===== config.mk =====
export PLATFORM = ihp-sg13g2
export DESIGN_NAME = uart_tx_fifo_brg_flat
export DESIGN_NICKNAME = d
export VERILOG_FILES = /design/src/rtl/uart_tx_fifo_brg_if.sv /design/src/rtl/uart_tx_fifo_brg.sv /design/src/flat_wrapper.sv
export SDC_FILE = /design/constraint.sdc
export NUM_CORES = 1
export LEC_CHECK = 0
export BUFFER_PORTS_ARGS = -buffer_cell sg13g2_buf_2
export CORE_MARGIN = 17
export CORE_UTILIZATION = 50
export CTS_CLUSTER_SIZE = 8
export DETAILED_ROUTE_END_ITERATION = 12
export PLACE_DENSITY = 0.76
export SYNTH_ARGS = -nofsm -noshare
export SYNTH_HDL_FRONTEND = slang
export SYNTH_SLANG_ARGS = --single-unit

===== constraint.sdc =====
create_clock -name Clk -period 3.25 [get_ports Clk]
set_input_delay 0.1625 -clock Clk [delete_from_list [all_inputs] [get_ports Clk]]
set_output_delay 0.1625 -clock Clk [all_outputs]
set_load 0.1 [all_outputs]

===== src/rtl/uart_tx_fifo_brg_if.sv =====
// UART TX channel bundle: FIFO write side, framing controls, flow control and serial outputs.
// Master drives writes, framing and CTS; slave returns FIFO status, serial line and observability.
// Widths follow the data width and FIFO depth of the attached transmitter.
interface uart_tx_fifo_brg_if #(
  parameter int pWidth = 8,
  parameter int pDepth = 16
);
  logic                      WE;
  logic [pWidth-1:0]         WD;
  logic                      FF;
  logic                      EF;
  logic [$clog2(pDepth):0]   Cnt;
  logic                      OvErr;
  logic                      NumStop;
  logic                      ParEn;
  logic [1:0]                Par;
  logic                      CTSi;
  logic                      TxD;
  logic                      DE;
  logic                      TxIdle;
  logic                      CE_16x;

  modport master (
    output WE, WD, NumStop, ParEn, Par, CTSi,
    input  FF, EF, Cnt, OvErr, TxD, DE, TxIdle, CE_16x
  );

  modport slave (
    input  WE, WD, NumStop, ParEn, Par, CTSi,
    output FF, EF, Cnt, OvErr, TxD, DE, TxIdle, CE_16x
  );
endinterface


===== src/rtl/uart_tx_fifo_brg.sv =====
// UART transmitter with free-running 16x baud generator, holding FIFO and per-frame framing latch.
// Latency: start bit 1 Clk after the CE_16x that leaves IDLE; TxD/DE registered.
// Backpressure: writes dropped (OvErr pulse) when full; CTSi low only holds the next frame start.
module uart_tx_fifo_brg #(
  parameter int pWidth   = 8,
  parameter int pDepth   = 16,
  parameter int pBaudDiv = 16
) (
  input logic              Clk,
  input logic              nRst,
  uart_tx_fifo_brg_if.slave tx
);

  localparam int PW = (pDepth > 1) ? $clog2(pDepth) : 1;
  localparam int CW = PW + 1;
  localparam int BW = (pBaudDiv > 1) ? $clog2(pBaudDiv) : 1;
  localparam logic [BW-1:0] BRG_RELOAD = BW'(pBaudDiv - 1);
  localparam logic [3:0]    LAST_BIT   = 4'(pWidth - 1);

  localparam logic [2:0] S_IDLE  = 3'd0;
  localparam logic [2:0] S_START = 3'd1;
  localparam logic [2:0] S_DATA  = 3'd2;
  localparam logic [2:0] S_PAR   = 3'd3;
  localparam logic [2:0] S_STOP  = 3'd4;

  // ---------------- baud-rate generator ----------------
  logic [BW-1:0] brg_q, brg_d;
  logic          ce_q;

  // Down-counter reloads after reaching zero; the enable is registered so it is low in reset.
  always_comb begin
    brg_d = (brg_q == '0) ? BRG_RELOAD : brg_q - 1'b1;
  end

  // CE_16x is high during exactly the cycle the counter sits at zero.
  always_ff @(posedge Clk or negedge nRst) begin
    if (!nRst) begin
      brg_q <= BRG_RELOAD;
      ce_q  <= 1'b0;
    end else begin
      brg_q <= brg_d;
      ce_q  <= (brg_d == '0);
    end
  end

  // ---------------- holding FIFO ----------------
  logic [pWidth-1:0] mem_q [pDepth];
  logic [PW-1:0]     wr_ptr_q, rd_ptr_q;
  logic [CW-1:0]     cnt_q;
  logic              ov_q;
  logic              full, empty, push, pop;
  logic [pWidth-1:0] head;

  assign full  = (cnt_q == CW'(pDepth));
  assign empty = (cnt_q == '0);
  assign push  = tx.WE & ~full;
  assign head  = mem_q[rd_ptr_q];

  // Storage array carries no reset; only pointers and count define validity.
  always_ff @(posedge Clk) begin
    if (push) mem_q[wr_ptr_q] <= tx.WD;
  end

  // Pointers wrap naturally (power-of-two depth); simultaneous push/pop leaves count unchanged.
  always_ff @(posedge Clk or negedge nRst) begin
    if (!nRst) begin
      wr_ptr_q <= '0;
      rd_ptr_q <= '0;
      cnt_q    <= '0;
      ov_q     <= 1'b0;
    end else begin
      if (push) wr_ptr_q <= wr_ptr_q + 1'b1;
      if (pop)  rd_ptr_q <= rd_ptr_q + 1'b1;
      case ({push, pop})
        2'b10:   cnt_q <= cnt_q + 1'b1;
        2'b01:   cnt_q <= cnt_q - 1'b1;
        default: cnt_q <= cnt_q;
      endcase
      ov_q <= tx.WE & full;
    end
  end

  // ---------------- frame FSM ----------------
  logic [2:0]        state_q, state_d;
  logic [3:0]        tick_q, tick_d;
  logic [3:0]        bit_q, bit_d;
  logic              stop2_q, stop2_d;
  logic [pWidth-1:0] sh_q, sh_d;
  logic              par_en_q, par_en_d;
  logic              nstop_q, nstop_d;
  logic              par_bit_q, par_bit_d;
  logic              txd_q, txd_d;
  logic              de_q, de_d;
  logic              start_ok, load, par_calc;

  assign start_ok = ~empty & tx.CTSi;

  // Parity of the word about to be popped, using the mode latched with it.
  always_comb begin
    case (tx.Par)
      2'd0:    par_calc = ~^head;
      2'd1:    par_calc = ^head;
      2'd2:    par_calc = 1'b0;
      default: par_calc = 1'b1;
    endcase
  end

  // Next-state: everything moves only on CE_16x; each bit lasts 16 ticks.
  always_comb begin
    state_d   = state_q;
    tick_d    = tick_q;
    bit_d     = bit_q;
    stop2_d   = stop2_q;
    sh_d      = sh_q;
    par_en_d  = par_en_q;
    nstop_d   = nstop_q;
    par_bit_d = par_bit_q;
    txd_d     = txd_q;
    de_d      = de_q;
    load      = 1'b0;
    if (ce_q) begin
      tick_d = tick_q + 4'd1;
      case (state_q)
        S_IDLE: begin
          tick_d = 4'd0;
          load   = start_ok;
        end
        S_START: begin
          if (tick_q == 4'hF) begin
            state_d = S_DATA;
            bit_d   = 4'd0;
            txd_d   = sh_q[0];
          end
        end
        S_DATA: begin
          if (tick_q == 4'hF) begin
            if (bit_q == LAST_BIT) begin
              stop2_d = 1'b0;
              if (par_en_q) begin
                state_d = S_PAR;
                txd_d   = par_bit_q;
              end else begin
                state_d = S_STOP;
                txd_d   = 1'b1;
              end
            end else begin
              bit_d = bit_q + 4'd1;
              sh_d  = sh_q >> 1;
              txd_d = sh_d[0];
            end
          end
        end
        S_PAR: begin
          if (tick_q == 4'hF) begin
            state_d = S_STOP;
            stop2_d = 1'b0;
            txd_d   = 1'b1;
          end
        end
        S_STOP: begin
          if (tick_q == 4'hF) begin
            if (nstop_q && !stop2_q) begin
              stop2_d = 1'b1;
            end else if (start_ok) begin
              load = 1'b1;
            end else begin
              state_d = S_IDLE;
              de_d    = 1'b0;
              txd_d   = 1'b1;
            end
          end
        end
        default: begin
          state_d = S_IDLE;
          de_d    = 1'b0;
          txd_d   = 1'b1;
        end
      endcase
      if (load) begin
        state_d   = S_START;
        tick_d    = 4'd0;
        sh_d      = head;
        par_en_d  = tx.ParEn;
        nstop_d   = tx.NumStop;
        par_bit_d = par_calc;
        txd_d     = 1'b0;
        de_d      = 1'b1;
      end
    end
  end

  assign pop = load;

  // Frame state and registered line outputs; reset aborts any frame with the line at mark.
  always_ff @(posedge Clk or negedge nRst) begin
    if (!nRst) begin
      state_q   <= S_IDLE;
      tick_q    <= 4'd0;
      bit_q     <= 4'd0;
      stop2_q   <= 1'b0;
      sh_q      <= '0;
      par_en_q  <= 1'b0;
      nstop_q   <= 1'b0;
      par_bit_q <= 1'b0;
      txd_q     <= 1'b1;
      de_q      <= 1'b0;
    end else begin
      state_q   <= state_d;
      tick_q    <= tick_d;
      bit_q     <= bit_d;
      stop2_q   <= stop2_d;
      sh_q      <= sh_d;
      par_en_q  <= par_en_d;
      nstop_q   <= nstop_d;
      par_bit_q <= par_bit_d;
      txd_q     <= txd_d;
      de_q      <= de_d;
    end
  end

  assign tx.FF     = full;
  assign tx.EF     = empty;
  assign tx.Cnt    = cnt_q;
  assign tx.OvErr  = ov_q;
  assign tx.TxD    = txd_q;
  assign tx.DE     = de_q;
  assign tx.TxIdle = (state_q == S_IDLE);
  assign tx.CE_16x = ce_q;

endmodule


===== src/flat_wrapper.sv =====
// flat-port wrapper written by rule: the top's interface ports become plain ports
module uart_tx_fifo_brg_flat 
#(
  parameter int pWidth   = 8,
  parameter int pDepth   = 16,
  parameter int pBaudDiv = 16
)
  (Clk, nRst, tx_WE, tx_WD, tx_NumStop, tx_ParEn, tx_Par, tx_CTSi, tx_FF, tx_EF, tx_Cnt, tx_OvErr, tx_TxD, tx_DE, tx_TxIdle, tx_CE_16x);
  uart_tx_fifo_brg_if #(.pWidth(pWidth), .pDepth(pDepth)) tx_i ();
  input logic Clk;
  input logic nRst;
  input wire logic [$bits(tx_i.WE)-1:0] tx_WE;
  input wire logic [$bits(tx_i.WD)-1:0] tx_WD;
  input wire logic [$bits(tx_i.NumStop)-1:0] tx_NumStop;
  input wire logic [$bits(tx_i.ParEn)-1:0] tx_ParEn;
  input wire logic [$bits(tx_i.Par)-1:0] tx_Par;
  input wire logic [$bits(tx_i.CTSi)-1:0] tx_CTSi;
  output wire logic [$bits(tx_i.FF)-1:0] tx_FF;
  output wire logic [$bits(tx_i.EF)-1:0] tx_EF;
  output wire logic [$bits(tx_i.Cnt)-1:0] tx_Cnt;
  output wire logic [$bits(tx_i.OvErr)-1:0] tx_OvErr;
  output wire logic [$bits(tx_i.TxD)-1:0] tx_TxD;
  output wire logic [$bits(tx_i.DE)-1:0] tx_DE;
  output wire logic [$bits(tx_i.TxIdle)-1:0] tx_TxIdle;
  output wire logic [$bits(tx_i.CE_16x)-1:0] tx_CE_16x;
  assign tx_i.WE = tx_WE;
  assign tx_i.WD = tx_WD;
  assign tx_i.NumStop = tx_NumStop;
  assign tx_i.ParEn = tx_ParEn;
  assign tx_i.Par = tx_Par;
  assign tx_i.CTSi = tx_CTSi;
  assign tx_FF = tx_i.FF;
  assign tx_EF = tx_i.EF;
  assign tx_Cnt = tx_i.Cnt;
  assign tx_OvErr = tx_i.OvErr;
  assign tx_TxD = tx_i.TxD;
  assign tx_DE = tx_i.DE;
  assign tx_TxIdle = tx_i.TxIdle;
  assign tx_CE_16x = tx_i.CE_16x;
  uart_tx_fifo_brg #(.pWidth(pWidth), .pDepth(pDepth), .pBaudDiv(pBaudDiv)) u_core (.Clk(Clk), .nRst(nRst), .tx(tx_i));
endmodule

# Word level (Yosys, flattened, before mapping)
# Memories as Yosys holds them, arrays and structs flattened.
# Index checks and enable logic that the tools add are counted.
word_totals:
  regBits: 44
  ramBits: 128
  input_bits: 16
  out_inout_bits: 12
  mem_count: 1
op_classes:
  n_addsub: 7
  n_eq_ne: 28
  n_mux: 52
  n_bitwise: 5
  n_reduce_logical: 22
memory_table:
  columns: ["name", "depth", "word_bits", "read_ports", "rd_ports_with_merged_regs", "wr", "line_no", "text"]
  rows:
  - ["u_core.mem_q", 16, 8, 1, 0, 1, "uart_tx_fifo_brg.sv:47", "logic [pWidth-1:0] mem_q [pDepth];"]
ops:
  columns: ["operator", "n"]
  rows:
  - ["8-bit 2-to-1 mux", 4]
  - ["3-bit 2-to-1 mux", 9]
  - ["1-bit 2-to-1 mux", 25]
  - ["4-bit 2-to-1 mux", 6]
  - ["4-bit by 1-bit adder with 4-bit output (second input constant)", 4]
  - ["2-bit by 1-bit inequality test with 1-bit output (second input constant)", 8]
  - ["3-bit by 1-bit inequality test with 1-bit output (second input constant)", 5]
  - ["3-bit one-hot mux with 5 select lines", 1]
  - ["5-bit one-hot mux with 2 select lines", 1]
  - ["5-bit AND reduction", 2]
  - ["9-bit AND reduction", 1]
  - ["4-bit logical NOT", 2]
  - ["4-bit one-hot mux with 2 select lines", 1]
  - ["8-bit AND reduction", 1]
  - ["2-bit nonzero test", 4]
  - ["8-bit XNOR reduction", 1]
  - ["8-bit parity", 1]
  - ["7-bit AND reduction", 1]
  - ["3-bit by 2-bit == test with 1-bit output (second input constant)", 2]
  - ["3-bit inequality test (second input constant)", 2]
  - ["1-bit one-hot mux with 3 select lines", 2]
  - ["5-bit by 1-bit adder with 5-bit output (second input constant)", 1]
  - ["5-bit == test (second input constant)", 1]
  - ["5-bit logical NOT", 1]
  - ["other kinds (21)", 28]

# Logic depth before layout (Yosys ltp)
depth:
  ltp_word: 11
  mapped_depth: 12
  ltp_nobuf: 9

# Worst setup path before layout
# Ideal clock, no wire load.
synth_path:
  kind: "reg2reg"
  start: "reg u_core.cnt_q[0] (netlist: u_core.tx.Cnt[0])"
  end: "reg u_core.cnt_q[4] (netlist: u_core.tx.Cnt[4])"
  arrival_ns: 1.923
  setup_slack_ns: 1.189
  stages_incl_launch_ff: 11
  path_cell_list: "dfrbpq_1 -> nor4_2 -> nor2b_2 -> nor2_2 -> and2_2 -> buf_8 -> a21oi_2 -> nand3_1 -> nor2_1 -> a22oi_1 -> xnor2_1"
synth_via:
  elab_chain_len: 11
  word_cells_on_any_way: 18
synth_lines:
  columns: ["item", "line_no", "text"]
  rows:
  - ["start, declared", "uart_tx_fifo_brg.sv:49", "logic [CW-1:0] cnt_q;"]
  - ["start signal, assigned", "uart_tx_fifo_brg.sv:75", "2'b10: cnt_q <= cnt_q + 1'b1;"]
  - ["start signal, assigned", "uart_tx_fifo_brg.sv:76", "2'b01: cnt_q <= cnt_q - 1'b1;"]
  - ["start signal, assigned", "uart_tx_fifo_brg.sv:77", "default: cnt_q <= cnt_q;"]
  - ["5-bit logical NOT *", "uart_tx_fifo_brg.sv:55", "assign empty = (cnt_q == '0);"]
  - ["named net tx_EF", "flat_wrapper.sv:19", "output wire logic [$bits(tx_i.EF)-1:0] tx_EF;"]
  - ["1-bit inverter *", "uart_tx_fifo_brg.sv:96", "assign start_ok = ~empty & tx.CTSi;"]
  - ["1-bit bitwise AND *", "uart_tx_fifo_brg.sv:96", null]
  - ["1-bit 2-to-1 mux", "uart_tx_fifo_brg.sv:164", "end else if (start_ok) begin"]
  - ["1-bit 2-to-1 mux", "uart_tx_fifo_brg.sv:162", "if (nstop_q && !stop2_q) begin"]
  - ["1-bit 2-to-1 mux", "uart_tx_fifo_brg.sv:161", "if (tick_q == 4'hF) begin"]
  - ["1-bit one-hot mux with 2 select lines *", "uart_tx_fifo_brg.sv:123", "case (state_q)"]
  - ["1-bit 2-to-1 mux * (2 in series)", "uart_tx_fifo_brg.sv:121", "if (ce_q) begin"]
  - ["2-bit by 1-bit == test with 1-bit output or 2-bit == test (tied branches)", "uart_tx_fifo_brg.sv:74", "case ({push, pop})"]
  - ["5-bit one-hot mux with 2 select lines or 2-bit nonzero test (tied branches)", null, null]
# The timed path passes the listed nets; every way through them passes the cells marked *. The select of a mux whose other input is x is not followed.
# A chain may end at the register's enable or synchronous reset.

# Final worst setup path
layout_path:
  start: "reg u_core.rd_ptr_q[0]"
  end: "reg u_core.par_bit_q"
layout_via:
  elab_chain_len: 3
  word_cells_on_any_way: 4
layout_lines:
  columns: ["item", "line_no", "text"]
  rows:
  - ["start, declared", "uart_tx_fifo_brg.sv:48", "logic [PW-1:0] wr_ptr_q, rd_ptr_q;"]
  - ["start signal, assigned", "uart_tx_fifo_brg.sv:73", "if (pop) rd_ptr_q <= rd_ptr_q + 1'b1;"]
  - ["memory read 16 x 8 bit *", null, null]
  - ["8-bit parity or 8-bit XNOR reduction (tied branches)", "uart_tx_fifo_brg.sv:102, uart_tx_fifo_brg.sv:101", null]
  - ["1-bit one-hot mux with 3 select lines *", "uart_tx_fifo_brg.sv:100", "case (tx.Par)"]
  - ["end signal, assigned", "uart_tx_fifo_brg.sv:215", "par_bit_q <= par_bit_d;"]
  - ["end, declared", "uart_tx_fifo_brg.sv:91", "logic par_bit_q, par_bit_d;"]
# Mark *: on every way between the ends. The rest lies on a longest branch, timed or not.

==> results.toml <==
[outcome]
result_of_the_run = "finished with violations"
failing_checks = "max-fanout violations"

[routing]
ant_nets = 0
drcViolationCount = 0
route.vias.total = 5489
drt-initial-drc-count = 209
wirelength_mm = 25.1
drt-vias-per-instance = 6.03
post_drt_wl_per_cell_um = 27.5
dr.pass1.iters = 5

[worst_hold_path]
hp-start = "tx_WD[0]"
timing.hold.worst.class = "in -> reg"
min_delay_path_depth = 2
min_delay_worst_endpoint = "u_core.mem_q[4][0]"

[synth]
post_synth_instance_area_um2 = 15300
muxShareOfSynthArea_pct = 21.4
syn-instance-count = 696
netlist.top_cell.by_area = "sg13g2_dfrbpq_1"
synth.yosys.warnings = 1
synth_xor_xnor_area_share_pct = 2.28
synth.area.top_cells = "sg13g2_dfrbpq_1, sg13g2_mux2_1, sg13g2_mux4_1"
largest_family_of_logic_cells_by_synthesized_area = "multiplexers"
synth_compound_gate_area_share_pct = 3.63
synth_seq_area_share_pct = 55.2
flops_latches_synth = 172
postSynth.topFlopCell = "sg13g2_dfrbpq_1"
post_synth_and_or_nand_nor_area_fraction_pct = 12.3
post_synth.cell_area_avg_um2 = 21.9
synth_top_cell_area_share_pct = 55.2
yosys.cell_types.count = 37

[timing]
clock.fmax_ghz = 0.484
min_period_ps = 2070
grt_setup_unrepaired = "no"
final-max-slew-violation-count = 0
fin_worst_skew_ps = 5.06
finalHoldViolations = 0
actual_transition_at_the_worst_max_transition_pin_ps = 743
max-slew-margin-rel_pct = 70.4
endpoints_failing_setup = 0
finalCritPeriodShare_pct = 63.6
finalSetupTns_ps = 0
drv_fanout = 1

[critical_path]
timing.rr.end = "u_core.par_bit_q"
critical_path.startpoint_type = "flip-flop"
cp.arrival_ps = 2310
worstPathRequired_ps = 3490
worstReg2RegStart = "u_core.rd_ptr_q[0]"
cp-end-kind = "flip-flop"
r2r_slack_ps = 1180
worst-path-max-fanout = 8
timing.setup.critical_path_class = "reg -> reg"
r2r.worst_path.cells = 11

[floorplanning]
core_footprint_um2 = 29600
chipWidth_um = 209
fp.dieArea_um2 = 43600
die_height_um = 209
ios = 28
nWellTaps = 0
num_rows = 45
starting_utilization_of_the_core_area_pct = 51.5

[layout]
commonest_non_fill_non_tap_cell_in_the_layout = "sg13g2_dfrbpq_1"
syn_to_layout_area_delta_pct = 16.5
nets = 916
post_route_cells_drive_above_1_share_pct = 9.67
n_fill_cell = 1408
antenna_cells = 0
layout_common_cells = "sg13g2_dfrbpq_1, sg13g2_mux2_1, sg13g2_tiehi, sg13g2_nand2_1, sg13g2_buf_1"

[pwr]
powerDensity_nw_per_um2 = 490
design_power_total_w = 0.00871
ir_worst_vdd_mv = 7.85
total_leakage_power_nw = 872

[cts]
htree_levels = 5
clk_pin_slew_worst_paths_ps = 30
cts_resized = 0
cts_buffers = 49
cts_post_setup_buffers_inserted = 0
later_pin_clock_latency_in_the_skew_report_ps = 370
cts_sinks = 172
clock_tree.root_cell = "sg13g2_buf_8"
cts.path.max_buffers = 3
tritoncts_clock_tree = "built"

[global_routing]
vias_in_the_first_global_route = 5771
grt.overflow.total = 0
globalRouteTotalUtil_pct = 7.93
antenna_violations_before_repair = 0
grt_start_max_net_pins = 17
global_route_wire_length_before_repair_mm = 38.8

[place]
routability_congestion_estimate = 0.451
placement.io_buffers = 27
detailed_place_hpwl_mm = 17.8

[flow_run]
number_of_max_cap_violations = 0
[registers in the layout, indices dropped and copies added (netlist names)]
| name | count |
|---|---|
| u_core.mem_q | 128 |
| u_core.sh_q | 8 |
| u_core.bit_q | 4 |
| u_core.wr_ptr_q | 4 |
| u_core.stop2_q | 1 |
| u_core.rd_ptr_q | 4 |
| u_core.tx.OvErr | 1 |
| u_core.nstop_q | 1 |
| u_core.tx.Cnt | 5 |
| u_core.par_bit_q | 1 |
| u_core.tick_q | 4 |
| u_core.brg_q | 4 |
| u_core.par_en_q | 1 |
| u_core.state_q | 3 |
| u_core.tx.CE_16x | 1 |
| u_core.tx.DE | 1 |
| u_core.tx.TxD | 1 |
[cells in the mapped netlist, types with 2 or more instances]
| cell | number |
|---|---|
| sg13g2_buf_4 | 10 |
| sg13g2_buf_8 | 5 |
| sg13g2_nand2_1 | 56 |
| sg13g2_inv_1 | 13 |
| sg13g2_dfrbpq_1 | 172 |
| sg13g2_nor2b_1 | 8 |
| sg13g2_a21o_1 | 4 |
| sg13g2_and4_1 | 2 |
| sg13g2_mux2_1 | 134 |
| sg13g2_and2_1 | 12 |
| sg13g2_o21ai_1 | 27 |
| sg13g2_buf_1 | 31 |
| sg13g2_buf_2 | 10 |
| sg13g2_nor2_2 | 2 |
| sg13g2_nor4_1 | 2 |
| sg13g2_xor2_1 | 4 |
| sg13g2_nand2b_1 | 39 |
| sg13g2_a22oi_1 | 7 |
| sg13g2_mux4_1 | 22 |
| sg13g2_a21oi_2 | 2 |
| sg13g2_buf_16 | 3 |
| sg13g2_or2_1 | 3 |
| sg13g2_nor2_1 | 22 |
| sg13g2_xnor2_1 | 20 |
| sg13g2_or4_1 | 2 |
| sg13g2_nor2b_2 | 2 |
| sg13g2_nand3_1 | 35 |
| sg13g2_a21oi_1 | 17 |
| sg13g2_nand4_1 | 13 |
| sg13g2_nor3_1 | 10 |
[worst max-delay path by stage]
| stage | endpoint | from | cells after the start | slack, ps |
|---|---|---|---|---|
| 5_1_grt | u_core.par_bit_q | u_core.rd_ptr_q[0] | 11 | 1060 |
| 4_1_cts | u_core.par_bit_q | u_core.rd_ptr_q[0] | 11 | 1180 |
| 2_1_floorplan | u_core.tx.Cnt[4] | u_core.tx.Cnt[0] | 10 | 1190 |
| 3_5_place_dp | u_core.par_bit_q | u_core.rd_ptr_q[0] | 11 | 1210 |
| 3_3_place_gp | u_core.par_bit_q | u_core.rd_ptr_q[0] | 11 | 1260 |
| 6_report | u_core.par_bit_q | u_core.rd_ptr_q[0] | 11 | 1180 |
[metal layers]
metal	vias to the layer above	track usage [%]	wire (um)
Metal3	93	13.1	11400
Metal5	-	0	10
Metal4	2	0.276	913
Metal1	2872	-	-
Metal2	2522	19.0	12700
[per-stage QoR]
step	hold WS (ps)	setup slack (ps)	cells	area [um^2]	utilization, %
final	30.0	1180	910	17800	60.1
after floorplan	249	1190	823	16200	-
after detailed placement	271	1210	840	16100	54.3
after global routing	8.41	1060	910	17800	60.1
after CTS	12.4	1180	910	17800	60.1
after global placement	272	1260	840	16100	54.3
[final cells by class]
cell class | count | area, um^2 | share of cell area (%)
Clock buffer | 49 | 1500 | 8.45
Clock inverter | 12 | 65.3 | 0.367
Inverter | 14 | 78.0 | 0.438
Multi-Input combinational cell | 450 | 6050 | 34.0
Sequential cell | 172 | 8430 | 47.3
Tie cell | 128 | 929 | 5.22
Timing Repair Buffer | 85 | 751 | 4.22
[cell families after synthesis]
kind of cell    Yosys count
compound gates           57
xor+xnor                 24
buf+inv                  73
flops                   172
mux                     156
other cells               1
simple gates            213
[repair_timing]
item	in CTS	in global routing
hold endpoints to repair	14	0
hold buffers	9	0
endpoints found under the setup margin	0	0
[worst max-delay path: stages, from the launching register on]
cell and delay, ps:
sg13g2_dfrbpq_1 240, sg13g2_buf_2 190, sg13g2_buf_1 330, sg13g2_mux4_1 250, sg13g2_nand2b_1 80, sg13g2_nand4_1 110, sg13g2_a22oi_1 160, sg13g2_xnor2_1 130
sg13g2_xnor2_1 120, sg13g2_xnor2_1 120, sg13g2_or4_1 100, sg13g2_nand4_1 90
[power breakdown]
group / internal, W / switching (W)
Sequential: 0.00409 / 0.000364
Clock: 0.00147 / 0.000691
Combinational: 0.00115 / 0.000949
Total: 0.00671 / 0.00200
Note: power is estimated with default switching activity, not from simulation.
